===== src/rtl/bxu_pkg.sv =====
// Shared definitions for the UART code loader: FSM encoding, sync byte
// and frame field widths.
package bxu_pkg;

  localparam logic [7:0] SYNC_BYTE     = 8'hA5;
  localparam int         BYTE_BITWIDTH = 8;
  localparam int         LEN_BITWIDTH  = 16;

  typedef enum logic [2:0] {
    IDLE   = 3'd0,
    LEN_H  = 3'd1,
    LEN_L  = 3'd2,
    DATA_L = 3'd3,
    DATA_H = 3'd4,
    CSUM   = 3'd5,
    RUN    = 3'd6,
    ERR    = 3'd7
  } loader_state_t;

  // Running frame checksum is a plain XOR over the payload bytes
  function automatic logic [BYTE_BITWIDTH-1:0] csum_next(
    input logic [BYTE_BITWIDTH-1:0] csum,
    input logic [BYTE_BITWIDTH-1:0] data
  );
    return csum ^ data;
  endfunction

endpackage


===== src/rtl/byte_handshake.sv =====
// Byte handshake toward the UART receiver: accepts one byte per in_ready
// assertion, pulses in_done for one cycle and then holds off for one more
// cycle so a receiver that is slow to drop in_ready is not read twice.
module byte_handshake
  import bxu_pkg::*;
(
  input  logic                     clk,
  input  logic                     rst,
  input  logic                     in_ready,
  input  logic [BYTE_BITWIDTH-1:0] in_data,
  output logic                     in_done,
  output logic                     accept,
  output logic [BYTE_BITWIDTH-1:0] rx_byte
);

  logic done_q;
  logic holdoff_q;

  // Capture the byte and raise the done/accept pulse, skipping the cycle of
  // the pulse and the cycle right after it
  always_ff @(posedge clk or posedge rst) begin
    if (rst) begin
      done_q    <= 1'b0;
      holdoff_q <= 1'b0;
      rx_byte   <= '0;
    end else begin
      holdoff_q <= done_q;
      done_q    <= 1'b0;
      if (in_ready && !done_q && !holdoff_q) begin
        done_q  <= 1'b1;
        rx_byte <= in_data;
      end
    end
  end

  assign in_done = done_q;
  assign accept  = done_q;

endmodule


===== src/rtl/uart_code_loader.sv =====
// UART code loader: parses A5 / LEN_H / LEN_L / N words (low byte first) /
// CSUM frames, writes each word into program memory and releases the
// execution unit (run=1) once the checksum matches.
module uart_code_loader
  import bxu_pkg::*;
#(
  parameter int CODE_BITWIDTH = 16,
  parameter int ADDR_BITWIDTH = 16,
  parameter int DEPTH         = 256
) (
  input  logic                     clk,
  input  logic                     rst,
  input  logic [7:0]               in_data,
  input  logic                     in_ready,
  output logic                     in_done,
  output logic [ADDR_BITWIDTH-1:0] mem_addr,
  output logic [CODE_BITWIDTH-1:0] mem_data,
  output logic                     mem_wr,
  output logic                     run,
  output logic                     err
);

  localparam logic [LEN_BITWIDTH-1:0] DEPTH_LEN = LEN_BITWIDTH'(DEPTH);

  logic                     accept;
  logic [BYTE_BITWIDTH-1:0] rx_byte;
  loader_state_t            state;
  logic [BYTE_BITWIDTH-1:0] csum;
  logic [BYTE_BITWIDTH-1:0] low_byte;
  logic [BYTE_BITWIDTH-1:0] len_h;
  logic [LEN_BITWIDTH-1:0]  word_count;
  logic [LEN_BITWIDTH-1:0]  word_idx;
  logic [LEN_BITWIDTH-1:0]  len_full;

  byte_handshake u_handshake (
    .clk      (clk),
    .rst      (rst),
    .in_ready (in_ready),
    .in_data  (in_data),
    .in_done  (in_done),
    .accept   (accept),
    .rx_byte  (rx_byte)
  );

  assign len_full = {len_h, rx_byte};

  // Frame parser: one state step per accepted byte; ERR is left on its own
  // after a single cycle
  always_ff @(posedge clk or posedge rst) begin
    if (rst) begin
      state      <= IDLE;
      csum       <= '0;
      low_byte   <= '0;
      len_h      <= '0;
      word_count <= '0;
      word_idx   <= '0;
      mem_addr   <= '0;
      mem_data   <= '0;
      mem_wr     <= 1'b0;
      run        <= 1'b0;
      err        <= 1'b0;
    end else begin
      mem_wr <= 1'b0;
      case (state)
        IDLE: begin
          if (accept && rx_byte == SYNC_BYTE) begin
            state <= LEN_H;
            err   <= 1'b0;
            csum  <= '0;
          end
        end
        LEN_H: begin
          if (accept) begin
            len_h <= rx_byte;
            state <= LEN_L;
          end
        end
        LEN_L: begin
          if (accept) begin
            word_count <= len_full;
            word_idx   <= '0;
            if (len_full == '0)
              state <= CSUM;
            else if (len_full > DEPTH_LEN)
              state <= ERR;
            else
              state <= DATA_L;
          end
        end
        DATA_L: begin
          if (accept) begin
            low_byte <= rx_byte;
            csum     <= csum_next(csum, rx_byte);
            state    <= DATA_H;
          end
        end
        DATA_H: begin
          if (accept) begin
            mem_addr <= ADDR_BITWIDTH'(word_idx);
            mem_data <= CODE_BITWIDTH'({rx_byte, low_byte});
            mem_wr   <= 1'b1;
            csum     <= csum_next(csum, rx_byte);
            word_idx <= word_idx + 1'b1;
            if (word_idx == word_count - 1'b1)
              state <= CSUM;
            else
              state <= DATA_L;
          end
        end
        CSUM: begin
          if (accept) begin
            if (rx_byte == csum) begin
              state <= RUN;
              run   <= 1'b1;
            end else begin
              state <= ERR;
            end
          end
        end
        RUN: begin
          if (accept && rx_byte == SYNC_BYTE) begin
            state <= LEN_H;
            run   <= 1'b0;
            csum  <= '0;
          end
        end
        ERR: begin
          err   <= 1'b1;
          state <= IDLE;
        end
        default: state <= IDLE;
      endcase
    end
  end

endmodule


===== config.mk =====
export PLATFORM = ihp-sg13g2
export DESIGN_NAME = uart_code_loader
export DESIGN_NICKNAME = d
export VERILOG_FILES = /design/src/rtl/bxu_pkg.sv /design/src/rtl/byte_handshake.sv /design/src/rtl/uart_code_loader.sv
export SDC_FILE = /design/constraint.sdc
export NUM_CORES = 1
export LEC_CHECK = 0
export BUFFER_PORTS_ARGS = -buffer_cell sg13g2_buf_2
export CAP_MARGIN = 20
export CORE_MARGIN = 17
export CORE_UTILIZATION = 53
export DETAILED_ROUTE_END_ITERATION = 8
export GPL_TIMING_DRIVEN = 0
export PLACE_DENSITY = 0.9
export SLEW_MARGIN = 40
export SYNTH_ARGS = -nofsm -noshare
export SYNTH_HDL_FRONTEND = slang
export SYNTH_HIERARCHICAL = 1
export SYNTH_SLANG_ARGS = --single-unit
export TNS_END_PERCENT = 5

===== constraint.sdc =====
create_clock -name clk -period 1.9 [get_ports clk]
set_input_delay 0.095 -clock clk [delete_from_list [all_inputs] [get_ports clk]]
set_output_delay 0.095 -clock clk [all_outputs]
set_load 0.02 [all_outputs]

==> metrics.cfg, run 1 <==
[status]
status = finished, violations left
failed_checks = max-fanout violations

[cts]
clkSlewWorstSetupHoldPaths_ps = 40
cts_buffers = 17
ctsHtreeMaxLevel = 4
clkSinkCount = 104
clk_path_buf_depth = 2
clk_latency_ps = 340
cts_tree = built
clockRootBuffer = buf_4

[grt]
grt_pass1_vias = 3869
gr-total-overflow = 0
grt_antenna_before_repair = 0
grt_max_degree = 17
grt_pass1_wl_um = 27130
grt_use_total_pct = 8.805

[setup_path]
r2r_end = csum[6]
path_max_fanout = 8
arrival_ps = 1950
worstSetupEndpoint = csum[6]
startpoint_type = flip-flop
cp-startpoint = u_handshake/rx_byte[2]
end_kind = flip-flop
criticalPathCategory = reg2reg
r2r_start = u_handshake/rx_byte[2]
reg2regPathDepth = 9
cp.required_ps = 2100
ff2ff_setup_slack_ps = 160

[synth]
synth_cell_type_count = 32
avgSynthCellArea_um2 = 20.05
synth_top_area_share_pct = 55.62
synthTopCellsByArea = dfrbpq_1 (56%), mux2_1 (15%), xor2_1 (3.3%)
syn_area_um2 = 9161
ys_seq_area_share_pct = 55.62
ys_warn_count = 4
synthCells = 457
ys_ff_latch = 104
synth_area_leader_cell = dfrbpq_1
syn_nets = 468

[layout]
diodes = 0
final_nets = 579
syn2layout_area_growth_pct = 13.96
layout-drive-gt1-share_pct = 12.89
multiInputGateArea_um2 = 3660
regArea_um2 = 5095
fillers = 786

[detailed_routing]
drt_iter0_drc = 358
viasPerCell = 6.711
drtPass1Iterations = 5
wl_per_cell_um = 29.49
totalWireLength_um = 16930
num_vias = 3852
route.antenna.remaining_nets = 0
drc = 0

[floorplan]
fp.coreArea_um2 = 16840
die_h_um = 165.5
die-width_um = 165.5
dieArea_um2 = 27380
num_rows = 34
start_util_pct = 54.40
taps = 0
ios = 47

[pwr]
comb_power_share_pct = 24.3
power_density_nw_per_um2 = 656.5
p_clk_share_pct = 17.0
p_sw_share_pct = 24.21
p_switching_mw = 1.660
internal-power_mw = 5.194
sequentialPowerShare_pct = 58.7
vdd_ir_drop_max_uv = 7703
leakagePower_nw = 473.1

[sta]
holdWs_ps = 244.3
fin_worst_skew_ps = 9.230
setup_viol = 0
slew_violations = 0
clock.fmax_mhz = 573.4
worst_slew_pin_slew_ps = 444.4
hold_viol_final = 0
finalSetupTns_ps = 0
rsz0062_at_grt = false
final.min_clock_period_ps = 1744
finalCritPeriodShare_pct = 91.78
drv_fanout = 1
max_slew_margin_pct = 82.28

[place]
hpwl_um = 12410
routabilityCongestion = 0.5073
io_buffers = 46

[run]
maxCapViolCount = 0

[worst_hold_path]
holdCritPathClass = reg2reg

==> metal layers <==
layer	part of all wire, %	global-route usage, %	wire length [um]
Metal2	55	23.89	9267
Metal3	40	12.37	6788
Metal4	5.1	0.3372	861
Metal5	0.071	0	12
==> layout make-up <==
type                    instances  share of cell area, %
clock buffers                  17                  3.754
flip-flops and latches        104                  48.80
repair buffers                 92                  8.064
clock inverters                 8                 0.4171
inverters                      17                 0.9211
plain buffers                  36                  2.989
multi-input cells             300                  35.05
==> critical path, stage by stage, from the launching register on <==
cell and delay [ps]:
dfrbpq_1 200, buf_1 110, buf_1 220, nand4_1 230, nor3_2 200, a21o_1 150
a221oi_1 80, buf_1 180, o21ai_1 160, o21ai_1 80
==> worst min path at each step <==
stage | depth (start not counted) | slack (ps) | endpoint | startpoint
global placement | 0 | 240 | u_handshake/holdoff_q | u_handshake/accept
floorplan | 0 | 220 | u_handshake/holdoff_q | u_handshake/accept
CTS | 0 | 250 | u_handshake/holdoff_q | u_handshake/accept
detailed placement | 0 | 240 | u_handshake/holdoff_q | u_handshake/accept
global route | 0 | 260 | u_handshake/holdoff_q | u_handshake/accept
finish | 0 | 240 | u_handshake/holdoff_q | u_handshake/accept
==> registers in the layout, summed over array words and instances, names as in the netlist <==
| register | cells |
|---|---|
| mem_addr | 16 |
| mem_data | 16 |
| word_count | 16 |
| word_idx | 16 |
| csum | 8 |
| len_h | 8 |
| low_byte | 8 |
| u_handshake/rx_byte | 8 |
| state | 3 |
| err | 1 |
| mem_wr | 1 |
| run | 1 |
| u_handshake/accept | 1 |
| u_handshake/holdoff_q | 1 |
==> per-stage QoR <==
step	std cells	cell area [um2]	utilization (%)	total power, mW	setup slack, ps
2_1_floorplan	457	9163	-	5.164	489.5
3_3_place_gp	503	9580	56.88	5.493	280.4
3_5_place_dp	536	9820	58.31	5.659	214.5
4_1_cts	571	10420	61.86	6.848	161.4
5_1_grt	574	10440	61.99	7.145	52.43
6_report	574	10440	61.99	6.854	156.1
==> cells in the final DEF (no fill, tap or decap), drive strengths merged <==
cell	netlist	layout
nor3	12	12
mux2	76	76
a21oi	10	10
nand4	8	8
dfrbpq	104	104
or2	3	3
nor2b	8	8
and3	3	3
nor4	12	12
and4	1	1
dlygate4sd3	0	10
nand2b	13	13
or4	3	3
nor2	38	38
inv	17	25
xor2	21	21
nand3	10	10
or3	3	3
a221oi	3	3
xnor2	15	15
and2	4	4
a21o	2	2
a22oi	4	4
o21ai	31	31
nand3b	4	4
nand2	16	16
buf	36	135
==> cells in the mapped netlist <==
library cell    n
nor2b_1         8
a21oi_1        10
buf_8           2
and2_1          4
a221oi_1        3
nand4_1         8
nand2_1        16
buf_1          30
nand2b_1       13
inv_2           1
and3_1          3
buf_4           2
and4_1          1
a22oi_1         4
nor4_2          1
o21ai_1        31
or2_1           3
a21o_1          2
nor3_1         10
nor4_1         11
nor3_2          2
xnor2_1        15
nand3_1        10
or3_1           3
inv_1          16
or4_1           3
dfrbpq_1      104
mux2_1         76
buf_2           2
nand3b_1        4
xor2_1         21
nor2_1         38
==> cells by family after synthesis <==
group | after synthesis | share of synthesized area, %
AO/OA/AOI/OAI | 50 | 5.287
XOR/XNOR | 36 | 5.704
buffers and inverters | 53 | 4.437
flip-flops | 104 | 55.62
multiplexers | 76 | 15.05
AND/OR/NAND/NOR | 138 | 13.90
==> power groups by stage <==
stage	combinational, mW	sequential [mW]	clock [mW]
after floorplan	1.15	4.02	0
after global placement	1.49	4.00	0
after detailed placement	1.61	4.05	0
after CTS	1.64	4.02	1.18
after global routing	1.81	4.07	1.26
final	1.66	4.02	1.17
==> repair_timing <==
action | in CTS | in global routing
gates resized for setup | 0 | 0
hold buffers | 10 | 0
hold endpoints to repair | 11 | 0
endpoints found under the setup margin | 0 | 1
setup buffers | 0 | 3
(Power assumes the default switching activity.)
==> inputs of run 2 (changes only) <==
Settings changed: REMOVE_ABC_BUFFERS set to 1.
==> run 2 against run 1 <==
  * Highest routed layer unchanged
  * Die area unchanged
  * Register-to-register slack about the same
  * Final area down 2.2%
  * Maximum frequency about the same
  * The run still ends with max-fanout violations unresolved
  * Largest cell class unchanged
  * Via count down 4.7%
==> metrics.cfg, run 2 (synthesized netlist as in run 1, its figures left out) <==
[status]
status = finished, violations left  ; unchanged
failed_checks = max-fanout violations  ; unchanged

[sta]
setup_viol = 0  ; unchanged
max_slew_margin_pct = 74.19  ; was 82.28%
fin_worst_skew_ps = 5.998  ; was 9.230 ps
holdWs_ps = 29.39  ; was 244.3 ps
clock.fmax_mhz = 573.0  ; was 573.4 MHz
worst_slew_pin_slew_ps = 647.2  ; was 444.4 ps
rsz0062_at_grt = false  ; unchanged
slew_violations = 0  ; unchanged
finalCritPeriodShare_pct = 91.85  ; was 91.78%
hold_viol_final = 0  ; unchanged
drv_fanout = 1  ; unchanged
final.min_clock_period_ps = 1745  ; was 1744 ps

[layout]
fin_area_um2 = 10210  ; was 10440 um2
syn2layout_area_growth_pct = 11.49  ; was 13.96%
layout_commonest_cell = dfrbpq_1  ; unchanged
layout-drive-gt1-share_pct = 13.32  ; was 12.89%
final_util_pct = 60.64  ; was 61.99%
mostFrequentLayoutCells = dfrbpq_1 (104), mux2_1 (76), buf_2 (47), buf_1 (45), nor2_1 (37)  ; was dfrbpq_1 (104), mux2_1 (76), buf_1 (66), buf_2 (48), nor2_1 (38)
fillers = 802  ; was 786
diodes = 0  ; unchanged
final_nets = 553  ; was 579
stdcell_count = 548  ; was 574

[detailed_routing]
drt_iter0_drc = 216  ; was 358
viasPerCell = 6.699  ; was 6.711
num_vias = 3671  ; was 3852
route.antenna.remaining_nets = 0  ; unchanged
wl_per_cell_um = 29.18  ; was 29.49 um
drc = 0  ; unchanged
drtPass1Iterations = 4  ; was 5
totalWireLength_um = 15990  ; was 16930 um

[setup_path]
r2r_start = word_count[0]  ; was u_handshake/rx_byte[2]
startpoint_type = flip-flop  ; unchanged
worstSetupEndpoint = state[2]  ; was csum[6]
arrival_ps = 1950  ; about the same
r2r_end = state[2]  ; was csum[6]
end_kind = flip-flop  ; unchanged
cp.required_ps = 2110  ; was 2100 ps
ff2ff_setup_slack_ps = 150  ; was 160 ps
reg2regPathDepth = 6  ; was 9
path_max_fanout = 7  ; was 8
criticalPathCategory = reg2reg  ; unchanged
cp-startpoint = word_count[0]  ; was u_handshake/rx_byte[2]

[cts]
clk_path_buf_depth = 2  ; unchanged
clkSlewWorstSetupHoldPaths_ps = 40  ; about the same
clockRootBuffer = buf_4  ; unchanged
clkSinkCount = 104  ; unchanged
cts_buffers = 17  ; unchanged
cts_tree = built  ; unchanged
clk_latency_ps = 340  ; about the same
ctsHtreeMaxLevel = 4  ; unchanged

[worst_hold_path]
holdCritPathClass = in2reg  ; was reg2reg

[floorplan]
taps = 0  ; unchanged
fp.coreArea_um2 = 16840  ; unchanged
num_rows = 34  ; unchanged
die-width_um = 165.5  ; unchanged
dieArea_um2 = 27380  ; unchanged
ios = 47  ; unchanged
die_h_um = 165.5  ; unchanged
start_util_pct = 54.40  ; unchanged

[run]
maxCapViolCount = 0  ; unchanged

[pwr]
vdd_ir_drop_max_uv = 13210  ; was 7703 uV
power_density_nw_per_um2 = 662.0  ; was 656.5 nW/um2
leakagePower_nw = 482.0  ; was 473.1 nW

[place]
hpwl_um = 11960  ; was 12410 um
io_buffers = 46  ; unchanged
placedCellCount = 512  ; was 536
routabilityCongestion = 0.4960  ; was 0.5073
place_area_um2 = 9593  ; was 9820 um2

[grt]
grt_max_degree = 17  ; unchanged
grt_pass1_vias = 3713  ; was 3869
grt_pass1_wl_um = 25180  ; was 27130 um
grt_use_total_pct = 8.178  ; was 8.805%
grt_antenna_before_repair = 0  ; unchanged
gr-total-overflow = 0  ; unchanged

[run 2: worst min-delay path by stage]
stage | from | end | slack [ps] | cells past startpoint
finish | in_ready | u_handshake/rx_byte[6] | 30 | 4
floorplan | in_data[0] | u_handshake/rx_byte[0] | 220 | 1
global placement | mem_addr[4] | mem_addr[4] | 270 | 2
global route | in_ready | u_handshake/rx_byte[6] | 10 | 4
CTS | in_ready | u_handshake/rx_byte[6] | 20 | 4
detailed placement | u_handshake/accept | u_handshake/holdoff_q | 260 | 0
[run 2: stage by stage]
stage | setup slack (ps) | setup TNS (ps) | total power, mW
CTS | 15.85 | 0 | 6.763
global route | 6.006 | 0 | 7.032
detailed placement | -45.47 | -96.29 | 5.586
global placement | -853.4 | -86500 | 5.437
finish | 154.8 | 0 | 6.761
floorplan | -328.3 | -12190 | 5.107
[run 2: metal layers]
layer	vias up	track usage, %	routed length [um]
Metal5	-	0	42
Metal4	8	0.6406	964
Metal3	153	12.04	6567
Metal2	1684	21.14	8416
Metal1	1826	-	-
[run 2: what timing repair did]
item / in CTS / in global routing
pin swaps: 1 / 1
setup endpoints to repair: 10 / 10
hold buffers: 9 / 0
resized for setup: 1 / 4
setup buffers: 2 / 0
hold endpoints to repair: 10 / 0
[run 2: cell type report]
type                    count  area, um2  area share, %
inverters                  17      97.98         0.9593
multi-input cells         300       3671          35.94
clock inverters             8      43.55         0.4264
repair buffers            102      914.5          8.954
flip-flops and latches    104       5095          49.88
clock buffers              17      391.9          3.837
[run 2: report_power, final]
part           total, mW  switching [mW]  internal [mW]
Clock               1.17           0.516          0.649
Sequential          4.05           0.314           3.73
Combinational       1.55           0.786          0.761
Total               6.76            1.62           5.14
[run 2: critical path, cell delays in order (launching register included)]
cell	delay [ps]
dfrbpq_1	230
nor4_1	430
nand4_1	250
xnor2_1	160
nor4_1	270
nand3_1	150
o21ai_1	120
==> inputs of run 3 (changes only) <==
Settings changed: CORE_UTILIZATION 53 to 59, PLACE_DENSITY 0.9 to 0.94.
Clock period 1.9 ns to 1.65 ns, I/O delays scaled along.
==> run 3 against run 2 <==
  * The flow still finishes with violations (max-fanout violations)
  * Count of clock-buffer cells in the layout stayed put
  * Die area fell by 8.1%
  * First-iteration DRC count increased by 47%
  * Via count hardly changed
  * Clock skew decreased by 1.7 ps
  * Sequential power increased by 15%
  * Global-route usage up 0.26 points
  * Critical path type unchanged
  * Critical endpoint is now state[1]
==> metrics.cfg, run 3 (synthesized netlist as in run 1, its figures left out) <==
[detailed_routing]
drc = 0  ; unchanged
route.antenna.remaining_nets = 0  ; unchanged
num_vias = 3669  ; was 3671
top_layer_used = Metal5  ; unchanged
viasPerCell = 6.599  ; was 6.699
wl_metal3_um = 6267  ; was 6567 um
wl_metal4_um = 1022  ; was 964 um
drt_iter0_drc = 317  ; was 216
drtPass1Iterations = 4  ; unchanged
wl_metal2_um = 8300  ; was 8416 um
wl_per_cell_um = 28.10  ; was 29.18 um
totalWireLength_um = 15620  ; was 15990 um

[setup_path]
max_stage_delay_ps = 320  ; was 430 ps
startpoint_type = flip-flop  ; unchanged
cp_slowest_cell = nor4_1  ; unchanged
end_kind = flip-flop  ; unchanged
arrival_ps = 1780  ; was 1950 ps
cp.required_ps = 1860  ; was 2110 ps
criticalPathCategory = reg2reg  ; unchanged
crit_chain = or4_1 > nor4_1 > nand4_1 > a22oi_1 > and3_1 > a21oi_1  ; was nor4_1 > nand4_1 > xnor2_1 > nor4_1 > nand3_1 > o21ai_1
path_max_fanout = 7  ; unchanged

[layout]
mostFrequentLayoutCells = dfrbpq_1 (104), mux2_1 (76), buf_2 (51), buf_1 (45), nor2_1 (37)  ; was dfrbpq_1 (104), mux2_1 (76), buf_2 (47), buf_1 (45), nor2_1 (37)
syn2layout_area_growth_pct = 12.76  ; was 11.49%
layout-drive-gt1-share_pct = 14.57  ; was 13.32%
diodes = 0  ; unchanged
final_nets = 561  ; was 553
regArea_um2 = 5095  ; unchanged
layout_commonest_cell = dfrbpq_1  ; unchanged
multiInputGateArea_um2 = 3681  ; was 3671 um2
final_util_pct = 68.69  ; was 60.64%
fillers = 641  ; was 802

[floorplan]
ios = 47  ; unchanged
start_util_pct = 60.92  ; was 54.40%
fp.coreArea_um2 = 15040  ; was 16840 um2
dieArea_um2 = 25160  ; was 27380 um2
die-width_um = 158.6  ; was 165.5 um
taps = 0  ; unchanged
die_h_um = 158.6  ; was 165.5 um
num_rows = 32  ; was 34

[pwr]
total_power_mw = 7.798  ; was 6.761 mW
sequentialPowerShare_pct = 59.9  ; about the same
comb_power_share_pct = 23.1  ; was 22.9%
p_clk_share_pct = 16.9  ; was 17.2%
vdd_ir_drop_max_uv = 6660  ; was 13210 uV
p_switching_mw = 1.845  ; was 1.616 mW
power_density_nw_per_um2 = 755.0  ; was 662.0 nW/um2
leakagePower_nw = 369.8  ; was 482.0 nW
internal-power_mw = 5.953  ; was 5.145 mW
p_sw_share_pct = 23.65  ; was 23.90%

[place]
io_buffers = 46  ; unchanged
hpwl_um = 11370  ; was 11960 um
dp_slack_ps = -328.2  ; was -45.47 ps
routabilityCongestion = 0.4887  ; was 0.4960

[sta]
slew_violations = 0  ; unchanged
setup_slack_ps = 81.13  ; was 154.8 ps
rsz0062_at_grt = true  ; was false
fin_worst_skew_ps = 4.270  ; was 5.998 ps
clock.fmax_mhz = 637.4  ; was 573.0 MHz
max_slew_margin_pct = 73.83  ; was 74.19%
setup_viol = 0  ; unchanged
worst_slew_pin_slew_ps = 656.3  ; was 647.2 ps
drv_fanout = 1  ; unchanged
final.min_clock_period_ps = 1569  ; was 1745 ps
finalCritPeriodShare_pct = 95.08  ; was 91.85%
hold_viol_final = 0  ; unchanged

[cts]
clk_latency_ps = 330  ; was 340 ps
clockRootBuffer = buf_4  ; unchanged
cts_buffers = 17  ; unchanged
cts_tree = built  ; unchanged
clk_path_buf_depth = 2  ; unchanged
clkSlewWorstSetupHoldPaths_ps = 40  ; about the same
clkSinkCount = 104  ; unchanged
ctsHtreeMaxLevel = 4  ; unchanged

[worst_hold_path]
holdCritPathClass = reg2reg  ; was in2reg

[grt]
grt_use_total_pct = 8.439  ; was 8.178%
gr-total-overflow = 0  ; unchanged
grt_max_degree = 17  ; unchanged
grt_antenna_before_repair = 0  ; unchanged
grt_pass1_vias = 3719  ; was 3713
grt_pass1_wl_um = 24830  ; was 25180 um

[status]
failed_checks = max-fanout violations  ; unchanged
status = finished, violations left  ; unchanged

[run]
maxCapViolCount = 0  ; unchanged

==> run 3: changes by cell type in the layout (fill, tap and decap cells not counted), sizes merged <==
| cell | change |
|---|---|
| dlygate4sd3 | +1 |
| buf | +7 |
==> run 3: final cells by class <==
class	count	area share, %
clock buffer	17	3.794
timing repair buffer	110	9.872
clock inverter	8	0.4216
inverter	17	0.9485
sequential	104	49.32
multi-input combinational	300	35.64
==> run 3: stage by stage <==
step	hold WS [ps]	std cells	setup TNS (ps)	area, um2
final	258.8	556	0	10330
after global routing	279.3	556	-96.75	10330
after CTS	12.32	549	0	10230
after detailed placement	250.8	513	-5066	9600
after global placement	270.3	467	-125240	9266
after floorplan	211.7	421	-45940	8849
==> run 3: critical path: cells and delay by family (launching register included) <==
| kind | cells | cell delay [ps] |
|---|---|---|
| flip-flops | 1 | 240 |
| AO/OA/AOI/OAI | 2 | 240 |
| AND/OR/NAND/NOR | 4 | 960 |
==> run 3: path summary, 6_finish.rpt <==
| check | start | endpoint | slack (ps) | depth (start not counted) |
|---|---|---|---|---|
| worst max-delay path | word_count[0] | state[1] | 80 | 6 |
| worst min-delay path | u_handshake/accept | u_handshake/holdoff_q | 260 | 0 |
| worst max register to register | word_count[0] | state[1] | 80 | 6 |
| worst min register to register | u_handshake/accept | u_handshake/holdoff_q | 260 | 0 |
| max in group asynchronous | rst | mem_addr[6] | 400 | 7 |
| min in group asynchronous | rst | u_handshake/rx_byte[6] | 360 | 3 |
==> run 3: timing repair <==
item	4_1_cts	5_1_grt
endpoints found under the setup margin	28	22
endpoints found under the hold margin	10	1
cloned	0	0
setup buffers	2	6
hold buffers	9	1
gates resized for setup	9	6
pin swaps	4	4
==> run 3: routing by layer <==
metal,vias to the layer above,GRT usage [%]
Metal5,-,0
Metal4,2,0.1961
Metal3,154,12.02
Metal2,1662,22.90
Metal1,1851,-
==> run 3: power groups by stage <==
stage	logic, mW	registers, mW	clock network, mW
global route	1.97	4.73	1.45
global placement	1.47	4.78	0
finish	1.80	4.67	1.32
detailed placement	1.72	4.69	0
floorplan	1.14	4.74	0
CTS	1.76	4.67	1.35
